===== config.mk =====
export PLATFORM = asap7
export DESIGN_NAME = mem_port_arbiter
export DESIGN_NICKNAME = d
export VERILOG_FILES = /design/src/rtl/mem_port_arbiter.sv
export SDC_FILE = /design/constraint.sdc
export NUM_CORES = 1
export LEC_CHECK = 0
export BUFFER_PORTS_ARGS = -buffer_cell BUFx2_ASAP7_75t_R
export CORE_MARGIN = 1
export CORE_UTILIZATION = 29
export CORNER = BC
export CTS_BUF_LIST = BUFx4_ASAP7_75t_R BUFx8_ASAP7_75t_R BUFx16f_ASAP7_75t_R
export CTS_CLUSTER_SIZE = 25
export DETAILED_ROUTE_END_ITERATION = 16
export PLACE_DENSITY = 0.67
export SLEW_MARGIN = 20
export SYNTH_ARGS = -nofsm -noshare
export SYNTH_HDL_FRONTEND = slang
export SYNTH_SLANG_ARGS = --single-unit
export TNS_END_PERCENT = 20

===== constraint.sdc =====
# times in ps, capacitances in fF
create_clock -name clock -period 940 [get_ports clock]
set_input_delay 47 -clock clock [delete_from_list [all_inputs] [get_ports clock]]
set_output_delay 47 -clock clock [all_outputs]
set_load 5 [all_outputs]

===== src/rtl/mem_port_arbiter.sv =====
// Shares the single processor-memory port between icache and dcache.
// The dcache has priority. A starvation counter forces the icache through
// after a bounded number of contested cycles that it loses.
// A per-tag owner table steers returning data to the cache that issued the load.
module mem_port_arbiter #(
    parameter int STARVE_LIMIT = 4,
    parameter int NUM_TAGS     = 16
) (
    input  logic        clock,
    input  logic        reset,
    input  logic [1:0]  icache_command,
    input  logic [31:0] icache_addr,
    input  logic [1:0]  dcache_command,
    input  logic [31:0] dcache_addr,
    input  logic [63:0] dcache_data,
    input  logic [3:0]  mem2proc_transaction_tag,
    input  logic [63:0] mem2proc_data,
    input  logic [3:0]  mem2proc_data_tag,
    output logic [1:0]  proc2mem_command,
    output logic [31:0] proc2mem_addr,
    output logic [63:0] proc2mem_data,
    output logic        icache_grant,
    output logic        dcache_grant,
    output logic [3:0]  icache_transaction_tag,
    output logic [3:0]  dcache_transaction_tag,
    output logic [3:0]  icache_data_tag,
    output logic [3:0]  dcache_data_tag,
    output logic [63:0] icache_data,
    output logic [63:0] dcache_data_out,
    output logic [3:0]  icache_outstanding,
    output logic [3:0]  dcache_outstanding,
    output logic        tag_error
);

    localparam logic [1:0] MEM_NONE  = 2'd0;
    localparam logic [1:0] MEM_LOAD  = 2'd1;

    localparam int STARVE_W = $clog2(STARVE_LIMIT + 1);
    localparam logic [STARVE_W-1:0] STARVE_MAX = STARVE_W'(STARVE_LIMIT);

    typedef enum logic [1:0] {
        OWN_FREE   = 2'd0,
        OWN_ICACHE = 2'd1,
        OWN_DCACHE = 2'd2
    } owner_e;

    owner_e              owner_q [NUM_TAGS];
    owner_e              owner_d [NUM_TAGS];
    logic [STARVE_W-1:0] starve_q, starve_d;
    logic [3:0]          i_out_q, i_out_d;
    logic [3:0]          d_out_q, d_out_d;
    logic                tag_error_q, tag_error_d;

    logic   icache_req_s, dcache_req_s;
    logic   icache_win_s, dcache_win_s;
    logic   ret_valid_s;
    owner_e ret_owner_s;
    logic   alloc_s;

    // Saturation-free up/down step; a simultaneous alloc and return cancel out.
    function automatic logic [3:0] count_next(input logic [3:0] cnt,
                                              input logic inc, input logic dec);
        logic [3:0] res;
        case ({inc, dec})
            2'b10:   res = cnt + 4'd1;
            2'b01:   res = cnt - 4'd1;
            default: res = cnt;
        endcase
        return res;
    endfunction

    // Pick the winner: dcache first, unless the icache has starved long enough.
    always_comb begin
        icache_req_s = (icache_command != MEM_NONE);
        dcache_req_s = (dcache_command != MEM_NONE);
        icache_win_s = 1'b0;
        dcache_win_s = 1'b0;
        if (!reset) begin
            icache_win_s = 1'b0;
            dcache_win_s = 1'b0;
        end else if (icache_req_s && dcache_req_s) begin
            icache_win_s = (starve_q == STARVE_MAX);
            dcache_win_s = (starve_q != STARVE_MAX);
        end else begin
            icache_win_s = icache_req_s;
            dcache_win_s = dcache_req_s;
        end
    end

    // Drive the memory port from the winner and hand the memory tag back to it.
    always_comb begin
        proc2mem_command       = MEM_NONE;
        proc2mem_addr          = 32'd0;
        proc2mem_data          = 64'd0;
        icache_grant           = 1'b0;
        dcache_grant           = 1'b0;
        icache_transaction_tag = 4'd0;
        dcache_transaction_tag = 4'd0;
        case ({icache_win_s, dcache_win_s})
            2'b10: begin
                proc2mem_command       = icache_command;
                proc2mem_addr          = icache_addr;
                icache_grant           = 1'b1;
                icache_transaction_tag = mem2proc_transaction_tag;
            end
            2'b01: begin
                proc2mem_command       = dcache_command;
                proc2mem_addr          = dcache_addr;
                proc2mem_data          = dcache_data;
                dcache_grant           = 1'b1;
                dcache_transaction_tag = mem2proc_transaction_tag;
            end
            default: begin
                proc2mem_command = MEM_NONE;
            end
        endcase
    end

    // Steer a returning tag to the cache that owns it (old owner on same-cycle reuse).
    always_comb begin
        ret_valid_s     = reset && (mem2proc_data_tag != 4'd0);
        ret_owner_s     = owner_q[mem2proc_data_tag];
        icache_data_tag = 4'd0;
        dcache_data_tag = 4'd0;
        if (ret_valid_s && (ret_owner_s == OWN_ICACHE)) begin
            icache_data_tag = mem2proc_data_tag;
        end else if (ret_valid_s && (ret_owner_s == OWN_DCACHE)) begin
            dcache_data_tag = mem2proc_data_tag;
        end else begin
            icache_data_tag = 4'd0;
            dcache_data_tag = 4'd0;
        end
    end

    assign icache_data        = mem2proc_data;
    assign dcache_data_out    = mem2proc_data;
    assign icache_outstanding = i_out_q;
    assign dcache_outstanding = d_out_q;
    assign tag_error          = tag_error_q;

    // Next state: free on return, then allocate, so a reissued tag gets its new owner.
    always_comb begin
        owner_d     = owner_q;
        alloc_s     = (icache_win_s || dcache_win_s) && (proc2mem_command == MEM_LOAD)
                      && (mem2proc_transaction_tag != 4'd0);
        tag_error_d = tag_error_q;
        if (ret_valid_s && (ret_owner_s == OWN_FREE)) begin
            tag_error_d = 1'b1;
        end else if (ret_valid_s) begin
            owner_d[mem2proc_data_tag] = OWN_FREE;
        end else begin
            tag_error_d = tag_error_q;
        end
        if (alloc_s) begin
            owner_d[mem2proc_transaction_tag] = icache_win_s ? OWN_ICACHE : OWN_DCACHE;
        end else begin
            owner_d[0] = owner_d[0];
        end
        i_out_d = count_next(i_out_q, alloc_s && icache_win_s,
                             ret_valid_s && (ret_owner_s == OWN_ICACHE));
        d_out_d = count_next(d_out_q, alloc_s && dcache_win_s,
                             ret_valid_s && (ret_owner_s == OWN_DCACHE));
        if (icache_req_s && dcache_req_s && dcache_win_s) begin
            starve_d = (starve_q == STARVE_MAX) ? starve_q : starve_q + STARVE_W'(1);
        end else if (icache_win_s && (mem2proc_transaction_tag != 4'd0)) begin
            starve_d = '0;
        end else begin
            starve_d = starve_q;
        end
    end

    // State registers; async reset empties the owner table and clears all counters.
    always_ff @(posedge clock or negedge reset) begin
        if (!reset) begin
            for (int i = 0; i < NUM_TAGS; i++) begin
                owner_q[i] <= OWN_FREE;
            end
            starve_q    <= '0;
            i_out_q     <= 4'd0;
            d_out_q     <= 4'd0;
            tag_error_q <= 1'b0;
        end else begin
            owner_q     <= owner_d;
            starve_q    <= starve_d;
            i_out_q     <= i_out_d;
            d_out_q     <= d_out_d;
            tag_error_q <= tag_error_d;
        end
    end

endmodule


==> results.toml, run 1 <==
[outcome]
outcome = "complete, no violations"

[grt]
grt-ovfl-total = 0
grt_pass1_wl_um = 3770
grt_pass1_vias = 5629
grt_max_degree = 103
grt_usage_pct = 10.6

[logic_synthesis]
synth_commonest_cells = "BUFx2 (163), AND2x2 (93), DFFASRHQNx1 (42)"
synth_async_sr_flop_share_pct = 100
syn_area_um2 = 67.1
synth_area_leader_cell = "DFFASRHQNx1"
synthFlopType = "DFFASRHQNx1"
synth-seq-cells = 42
syn_avg_cell_area_um2 = 0.113
yosys-top-cells-area = "DFFASRHQNx1 (24%), BUFx2 (18%), AND2x2 (12%), OAI22x1 (6.3%), AO32x1 (6.3%)"
synth_cell_types = 40
netlist_instances = 596
synth-seq-area-share_pct = 23.7
yosysMostFrequentCell = "BUFx2"
yosysWarnings = 1
synth_top_area_share_pct = 23.7

[floorplanning]
ios = 459
core.rowCount = 56
start_util_pct = 29.3
core_area_um2 = 229
die-area_um2 = 296
die_h_um = 17.2
die_w_um = 17.2

[sta]
fmax_mhz = 2010
fin_tns_setup_ps = 0
fin_skew_ps = 3.09
holdWs_ps = 37.7
min_period_ps = 498
period_share_pct = 53.0
slew_headroom_pct = 42.9
fin_ws_ps = 442
report.final.slew_viol_count = 0
final-hold-violation-count = 0
setup_viol_count_final = 0
tightest_slew_ps = 183
rsz0062_at_grt = "no"

[clock_network]
cts_setup_buffers = 0
ctsHoldBuffers = 0
htree_levels = 2
cts.sinks = 42
path_clk_slew_ps = 18
cts_root_buf = "BUFx4"
cts_max_path_buffers = 2
worstSkewPairLatency_ps = 43
tritoncts = "built"
cts_resized = 0
cts_buffers = 5

[placed_design]
place.detailed.hpwl_um = 2300
gp_congestion = 0.581
place_ws_ps = 481
io_buffers = 266
dpl.cell_count = 845

[setup_path]
crit_fanout = 38
crit_required_ps = 893
end_kind = "output port"
path_class = "reg2out"
setup.worst_path.start_class = "flip-flop"
arrival_ps = 451

[power_and_ir_drop]
vdd_drop_max_mv = 0.867
p_per_area_nw_per_um2 = 4740
p_leak_nw = 44.4

[min_path]
hold_class = "reg2reg"

[finish]
instances_no_fill = 855
area_growth_pct = 19.3
post-route-util_pct = 34.9
nets = 950
drive_above_1_share_pct = 55.0
n_antenna_cell = 0

[job]
drv_cap = 0

[route]
ant_nets = 0
drt-initial-drc-count = 125
first_pass_iters = 4
drt_wl_total_um = 2740
via_per_inst = 7.32
drc = 0
vias = 6257
wl_per_cell_um = 3.20
==> sequential cells by signal, indices dropped and copies added (netlist names) <==
register            cells
dcache_outstanding      4
owner_q                30
tag_error               1
icache_outstanding      4
starve_q                3
==> area by class of cell <==
type	count	area, um^2
clock buffer	7	0.787
tie	42	1.84
fill	1198	149
clock inverter	1	0.0583
tap	112	3.27
inverter	36	1.62
timing repair buffer	269	20.1
multi-input combinational	346	36.5
sequential	42	15.9
==> placed cells by master, fill, tap and decap left out, types with 2 or more instances in the layout <==
master	count
OAI21x1	7
NOR3x1	2
AND2x2	93
OA31x2	3
AND5x1	4
OR2x2	15
TIEHIx1	42
FAx1	2
INVx1	34
XNOR2x1	4
NAND2x1	33
OAI22x1	29
DFFASRHQNx1	42
OA21x2	3
AOI21x1	3
AO211x2	5
AND4x1	13
AND3x1	25
OR5x1	2
NOR2x1	13
AOI211x1	2
BUFx4	6
AO32x1	36
OA211x2	6
BUFx2	266
OR4x1	7
OR3x1	11
XNOR2x2	2
INVx2	2
AO21x1	20
BUFx16f	2
==> power breakdown <==
part           switching, mW  internal [mW]
clock network         0.0226         0.0204
logic                  0.130         0.0968
registers             0.0204         0.0894
==> worst max-delay path, cell delays in order (launching register included) <==
cell and delay, ps:
DFFASRHQNx1 59, NAND2x1 31, OAI22x1 59, NAND2x1 103, INVx1 103, BUFx2 43
==> routing by layer <==
metal	vias up	wire length, um	global-route usage (%)
M1	2154	-	-
M2	3194	849	20.5
M3	574	1160	19.2
M4	254	422	5.95
M5	79	262	5.90
M6	2	46	1.85
M7	-	0	0
==> worst paths after layout <==
path,startpoint,end,slack [ps],cells past startpoint
max in group asynchronous,reset,tag_error$_DFFE_PN0P_,865,2
worst max-delay path,starve_q[0]$_DFFE_PN0P_,icache_grant,442,5
worst min register to register,tag_error$_DFFE_PN0P_,tag_error$_DFFE_PN0P_,38,1
worst min-delay path,tag_error$_DFFE_PN0P_,tag_error$_DFFE_PN0P_,38,1
min in group asynchronous,reset,starve_q[1]$_DFFE_PN0P_,41,2
worst max register to register,starve_q[0]$_DFFE_PN0P_,icache_outstanding[3]$_DFFE_PN0P_,504,6
==> cells by family (layout without fill, tap and decap cells) <==
kind of cell | count (synthesis) | count (layout) | synth area share [%]
simple gates | 220 | 220 | 29.8
flops | 42 | 42 | 23.7
xor+xnor | 6 | 6 | 1.52
compound gates | 117 | 117 | 22.3
buf+inv | 207 | 313 | 21.9
other cells | 1 | 42 | 0.0652
fa+ha+maj | 3 | 3 | 0.804
==> through the flow <==
stage               cell area [um^2]  power [mW]
finish                          80.1       0.380
global route                    80.1       0.392
CTS                             79.5       0.381
detailed placement              78.6       0.339
global placement                78.6       0.337
floorplan                       68.9       0.310
Power figures use the tool's default switching activity.
==> run 2, diff against run 1 <==
Settings changed: ABC_AREA set to 1.
Clock period 940 ps to 480 ps, I/O delays scaled along.
==> run 2 against run 1 <==
Effect of this change: non-clock buffer count did not move; global-route usage shrank 0.57 points; utilization is 0.69 points higher; critical path type unchanged; combinational power up 110%; critical endpoint is now proc2mem_addr[5]; cell area increased by 2.3%; cell count increased by 4.6%; first-iteration DRC count fell by 43%; synthesized cell count is 2.9% higher; register-to-register slack worse by 360 ps.
==> results.toml, run 2 <==
[outcome]
outcome = "complete, no violations"

[job]
drv_cap = 0

[setup_path]
r2r_slack_ps = 146
crit_required_ps = 456
r2r_start = "starve_q[0]$_DFFE_PN0P_"
r2r-end = "icache_outstanding[3]$_DFFE_PN0P_"
worst-r2r-cell-count = 15
crit_fanout = 102
path_class = "reg2out"
arrival_ps = 320
setup.worst_path.start_class = "flip-flop"
end_kind = "output port"

[finish]
nets = 989
largest_reg_flops = 30
area_growth_pct = 21.5
layout_common_cells = "BUFx2 (266), AND2x2 (85), NOR2x1 (61), NAND2x1 (50), INVx1 (46)"
fill_cells = 1225
top_register = "owner_q"
design_area_um2 = 82.0
final_common_cell = "BUFx2"
n_antenna_cell = 0
drive_above_1_share_pct = 51.5

[grt]
grt-ovfl-total = 0
grt_usage_pct = 10.0
grt_pass1_vias = 5679
grt_max_degree = 103
grt_pass1_wl_um = 3580

[placed_design]
io_buffers = 266
placed_cell_area_um2 = 81.2
gp_congestion = 0.721
place.detailed.hpwl_um = 2250

[logic_synthesis]
yosysMostFrequentCell = "BUFx2"
synth_cell_types = 36
yosys.area_share.simple_pct = 34.1
synth_commonest_cells = "BUFx2 (146), AND2x2 (85), NOR2x1 (61)"
yosys-top-cells-area = "DFFASRHQNx1 (24%), BUFx2 (16%), AND2x2 (11%), NOR2x1 (7.9%), NAND2x1 (6.5%)"
synth_top_area_share_pct = 23.6
synth-seq-area-share_pct = 23.6
synthFlopType = "DFFASRHQNx1"
yosysWarnings = 1
netlist_instances = 613
syn_area_um2 = 67.5
synthAdderAreaFrac_pct = 0.605
synth_async_sr_flop_share_pct = 100
synth_xor_area_share_pct = 1.71
syn_avg_cell_area_um2 = 0.110
synth-seq-cells = 42
synth_area_leader_cell = "DFFASRHQNx1"
synth_comb_area_leader = "simple AND/OR/NAND/NOR gates"
synth_compound_area_share_pct = 19.8

[clock_network]
cts_resized = 0
htree_levels = 2
ctsHoldBuffers = 0
cts_setup_buffers = 0
cts_root_buf = "BUFx4"
cts_max_path_buffers = 2
path_clk_slew_ps = 19
cts_buffers = 5
cts.sinks = 42
tritoncts = "built"
worstSkewPairLatency_ps = 43

[sta]
fin_tns_setup_ps = 0
fmax_mhz = 2910
rsz0062_at_grt = "no"
final-hold-violation-count = 0
fin_skew_ps = 2.98
slew_headroom_pct = 37.3
period_share_pct = 71.6
holdWs_ps = 3.46
setup_viol_count_final = 0
min_period_ps = 344
tightest_slew_ps = 201
report.final.slew_viol_count = 0

[floorplanning]
die_h_um = 17.3
core_area_um2 = 230
ios = 459
die_w_um = 17.3
die-area_um2 = 298
start_util_pct = 29.3
core.rowCount = 56

[power_and_ir_drop]
p_per_area_nw_per_um2 = 9500
p_leak_nw = 45.2
vdd_drop_max_mv = 3.09

[route]
ant_nets = 0
drc = 0
first_pass_iters = 4
wl_per_cell_um = 2.88
via_per_inst = 6.82
vias = 6099
drt_wl_total_um = 2570
drt-initial-drc-count = 71

[min_path]
hold_class = "in2async"
[run 2: cell types whose count changed after synthesis, sizes merged, moves of 17 or more]
cell | before | now
BUF | 171 | 149
OAI22 | 29 | 9
NAND2 | 33 | 63
INV | 36 | 53
NOR2 | 13 | 68
OAI21 | 7 | 26
[run 2: area by class of cell]
| class | instances | area [um^2] | share of cell area (%) |
|---|---|---|---|
| multi-input combinational | 368 | 38.0 | 46.3 |
| clock buffer | 6 | 0.685 | 0.836 |
| tap | 112 | 3.27 | 3.98 |
| sequential | 42 | 15.9 | 19.4 |
| timing repair buffer | 269 | 19.7 | 24.0 |
| inverter | 53 | 2.52 | 3.08 |
| tie | 42 | 1.84 | 2.24 |
| clock inverter | 2 | 0.146 | 0.178 |
[run 2: worst max-delay path, stage by stage, from the launching register on]
cell	delay, ps
DFFASRHQNx1	46
INVx1	15
AND3x1	21
AOI21x1	17
BUFx3	54
AO32x1	58
BUFx2	23
[run 2: kinds of logic (layout without fill, tap and decap cells)]
logic type / Yosys count / count (layout)
adder cells (fa/ha/maj): 2 / 2
buffers and inverters: 202 / 330
XOR/XNOR: 7 / 7
flip-flops: 42 / 42
other: 1 / 42
AND/OR/NAND/NOR: 241 / 241
AO/OA/AOI/OAI: 118 / 118
[run 2: metal layers]
metal  track usage [%]  vias to the layer above  wire length (um)
M7               0.341                        -                10
M6               0.835                        2                24
M5                6.32                       58               263
M4                7.99                      311               461
M3                16.1                      577               978
M2                19.4                     3007               835
M1                   -                     2144                 -
[run 2: worst max-delay path by stage]
stage	to	startpoint	depth (start not counted)	slack, ps
3_3_place_gp	dcache_outstanding[2]$_DFFE_PN0P_	icache_command[1]	13	129
5_1_grt	dcache_outstanding[2]$_DFFE_PN0P_	starve_q[2]$_DFFE_PN0P_	12	129
6_report	proc2mem_addr[5]	starve_q[2]$_DFFE_PN0P_	6	136
3_5_place_dp	dcache_outstanding[2]$_DFFE_PN0P_	icache_command[1]	13	125
2_1_floorplan	icache_outstanding[3]$_DFFE_PN0P_	starve_q[0]$_DFFE_PN0P_	14	176
4_1_cts	icache_outstanding[3]$_DFFE_PN0P_	starve_q[0]$_DFFE_PN0P_	15	147
[run 2: stage by stage]
stage               setup WS (ps)  power (mW)  util (%)  cells
global placement              129       0.698      35.2    886
CTS                           147       0.781      35.6    894
global route                  129       0.806      35.6    894
finish                        136       0.779      35.6    894
floorplan                     176       0.639         -    654
detailed placement            125       0.701      35.2    886
[run 2: where the power goes]
part / total [mW] / leakage [nW] / switching, mW / internal [mW]
clock: 0.0822 / 0.631 / 0.0459 / 0.0364
combinational: 0.471 / 39.8 / 0.275 / 0.197
sequential: 0.225 / 4.75 / 0.0406 / 0.185
==> run 3, diff against run 2 <==
Settings changed: ABC_AREA 1 to 0.
Clock period 480 ps to 350 ps, I/O delays scaled along.
==> run 3 against run 2 <==
Effect of this change: critical endpoint is now proc2mem_addr[28]; worst hold slack better by 5.3 ps; critical path depth is 1 lower; critical path type unchanged; clock skew is 0.098 ps lower.
==> results.toml, run 3 (synthesis results as in run 1) <==
[outcome]
outcome = "complete, no violations"

[clock_network]
htree_levels = 2
path_clk_slew_ps = 18
cts_buffers = 5
cts.sinks = 42
worstSkewPairLatency_ps = 43
cts_root_buf = "BUFx4"
tritoncts = "built"
cts_resized = 0
cts_max_path_buffers = 2

[route]
wl_per_cell_um = 3.20
first_pass_iters = 4
ant_nets = 0
drc = 0
drt-initial-drc-count = 150
via_per_inst = 7.25
vias = 6253
drt_wl_total_um = 2760

[finish]
area_growth_pct = 19.8
drive_above_1_share_pct = 55.5
largest_reg_flops = 30
post-route-util_pct = 35.0
n_antenna_cell = 0
nets = 960
layout_common_cells = "BUFx2 (267), AND2x2 (93), DFFASRHQNx1 (42), TIEHIx1 (42), AO32x1 (36)"
top_register = "owner_q"
final_common_cell = "BUFx2"

[min_path]
hold_class = "in2reg"

[placed_design]
gp_congestion = 0.613
place.detailed.hpwl_um = 2360
io_buffers = 266

[power_and_ir_drop]
p_leak_nw = 44.7
p_total_mw = 1.01
p_per_area_nw_per_um2 = 12600
vdd_drop_max_mv = 2.72

[setup_path]
setup.worst_path.start_class = "flip-flop"
r2r-end = "dcache_outstanding[2]$_DFFE_PN0P_"
r2r_start = "starve_q[0]$_DFFE_PN0P_"
path_cells = "NAND2x1, OA31x2, BUFx6f, AO32x1, BUFx2"
cp_slowest_cell = "DFFASRHQNx1"
critPathLaunch = "starve_q[0]$_DFFE_PN0P_"
crit_buf_inv = 2
worst-r2r-cell-count = 10
cp_top_family = "compound AO/OA/AOI/OAI gates"
r2r_slack_ps = 57
critical_path.max_stage_delay_ps = 59
crit_fanout = 101
crit_required_ps = 333
cp_num_cells = 5
end_kind = "output port"
arrival_ps = 308
path_class = "reg2out"
cp-endpoint = "proc2mem_addr[28]"

[grt]
grt_pass1_vias = 5477
grt_max_degree = 102
grt-ovfl-total = 0
grt_pass1_wl_um = 3790
grt_usage_pct = 10.7

[sta]
tightest_slew_ps = 179
period_share_pct = 93.1
rsz0062_at_grt = "no"
slew_headroom_pct = 44.2
report.final.slew_viol_count = 0
final-hold-violation-count = 0
setup_viol_count_final = 0
fin_skew_ps = 2.88
fmax_mhz = 3070
min_period_ps = 326
fin_tns_setup_ps = 0

[floorplanning]
start_util_pct = 29.3
die-area_um2 = 296
ios = 459
core.rowCount = 56
die_w_um = 17.2
core_area_um2 = 229
die_h_um = 17.2

[job]
drv_cap = 0
## run 3: report_power, final
part	total [mW]	switching [mW]	leakage [nW]	internal, mW
clock network	0.103	0.0560	0.533	0.0472
logic	0.621	0.355	39.5	0.266
registers	0.291	0.0507	4.71	0.240
total	1.01	0.462	44.7	0.553
## run 3: final cells by class
| type | instances | area (um^2) |
|---|---|---|
| clock buffers | 6 | 0.685 |
| fillers | 1181 | 149 |
| inverters | 36 | 1.62 |
| multi-input cells | 346 | 36.5 |
| flip-flops and latches | 42 | 15.9 |
| well taps | 112 | 3.27 |
| tie cells | 42 | 1.84 |
| repair buffers | 279 | 20.6 |
## run 3: how the worst min path moves through the flow
stage / start / to / slack, ps / cells past startpoint
after floorplan: reset / dcache_outstanding[0]$_DFFE_PN0P_ / 0.6 / 0
after global placement: mem2proc_data[14] / dcache_data_out[14] / 35 / 0
after detailed placement: mem2proc_data[14] / dcache_data_out[14] / 35 / 0
after CTS: reset / tag_error$_DFFE_PN0P_ / 8 / 4
after global routing: mem2proc_transaction_tag[1] / owner_q[7]$_DFF_PN0_ / 9 / 3
final: mem2proc_transaction_tag[1] / owner_q[7]$_DFF_PN0_ / 9 / 3
## run 3: timing repair
action,in CTS,in global routing
hold buffers,1,0
hold endpoints to repair,1,0
setup buffers,0,0
setup endpoints to repair,0,0
## run 3: per-stage QoR
step | hold slack (ps) | worst slack (ps) | cells | area (um^2)
floorplan | 0.597 | 35.6 | 637 | 68.9
global placement | 35.1 | 41.1 | 856 | 79.6
detailed placement | 35.1 | 40.1 | 856 | 79.6
CTS | 8.05 | 31.4 | 863 | 80.4
global route | 8.94 | 23.2 | 863 | 80.4
finish | 8.81 | 24.2 | 863 | 80.4
## run 3: worst register-to-register path, delay by kind of cell (launching register included)
| family | cells | stage delay (ps) |
|---|---|---|
| compound gates | 2 | 46 |
| xor+xnor | 1 | 20 |
| fa+ha+maj | 1 | 24 |
| buf+inv | 2 | 36 |
| flops | 1 | 58 |
| simple gates | 4 | 97 |
## run 3: routing by layer
| metal | vias to the layer above | part of all wire [%] | wire length [um] | global-route usage (%) |
|---|---|---|---|---|
| M1 | 2172 | - | - | - |
| M2 | 3186 | 29 | 795 | 19.1 |
| M3 | 559 | 44 | 1200 | 20.3 |
| M4 | 258 | 17 | 474 | 7.40 |
| M5 | 76 | 8.6 | 238 | 5.11 |
| M6 | 2 | 1.7 | 46 | 1.85 |
| M7 | - | 0 | 0 | 0 |
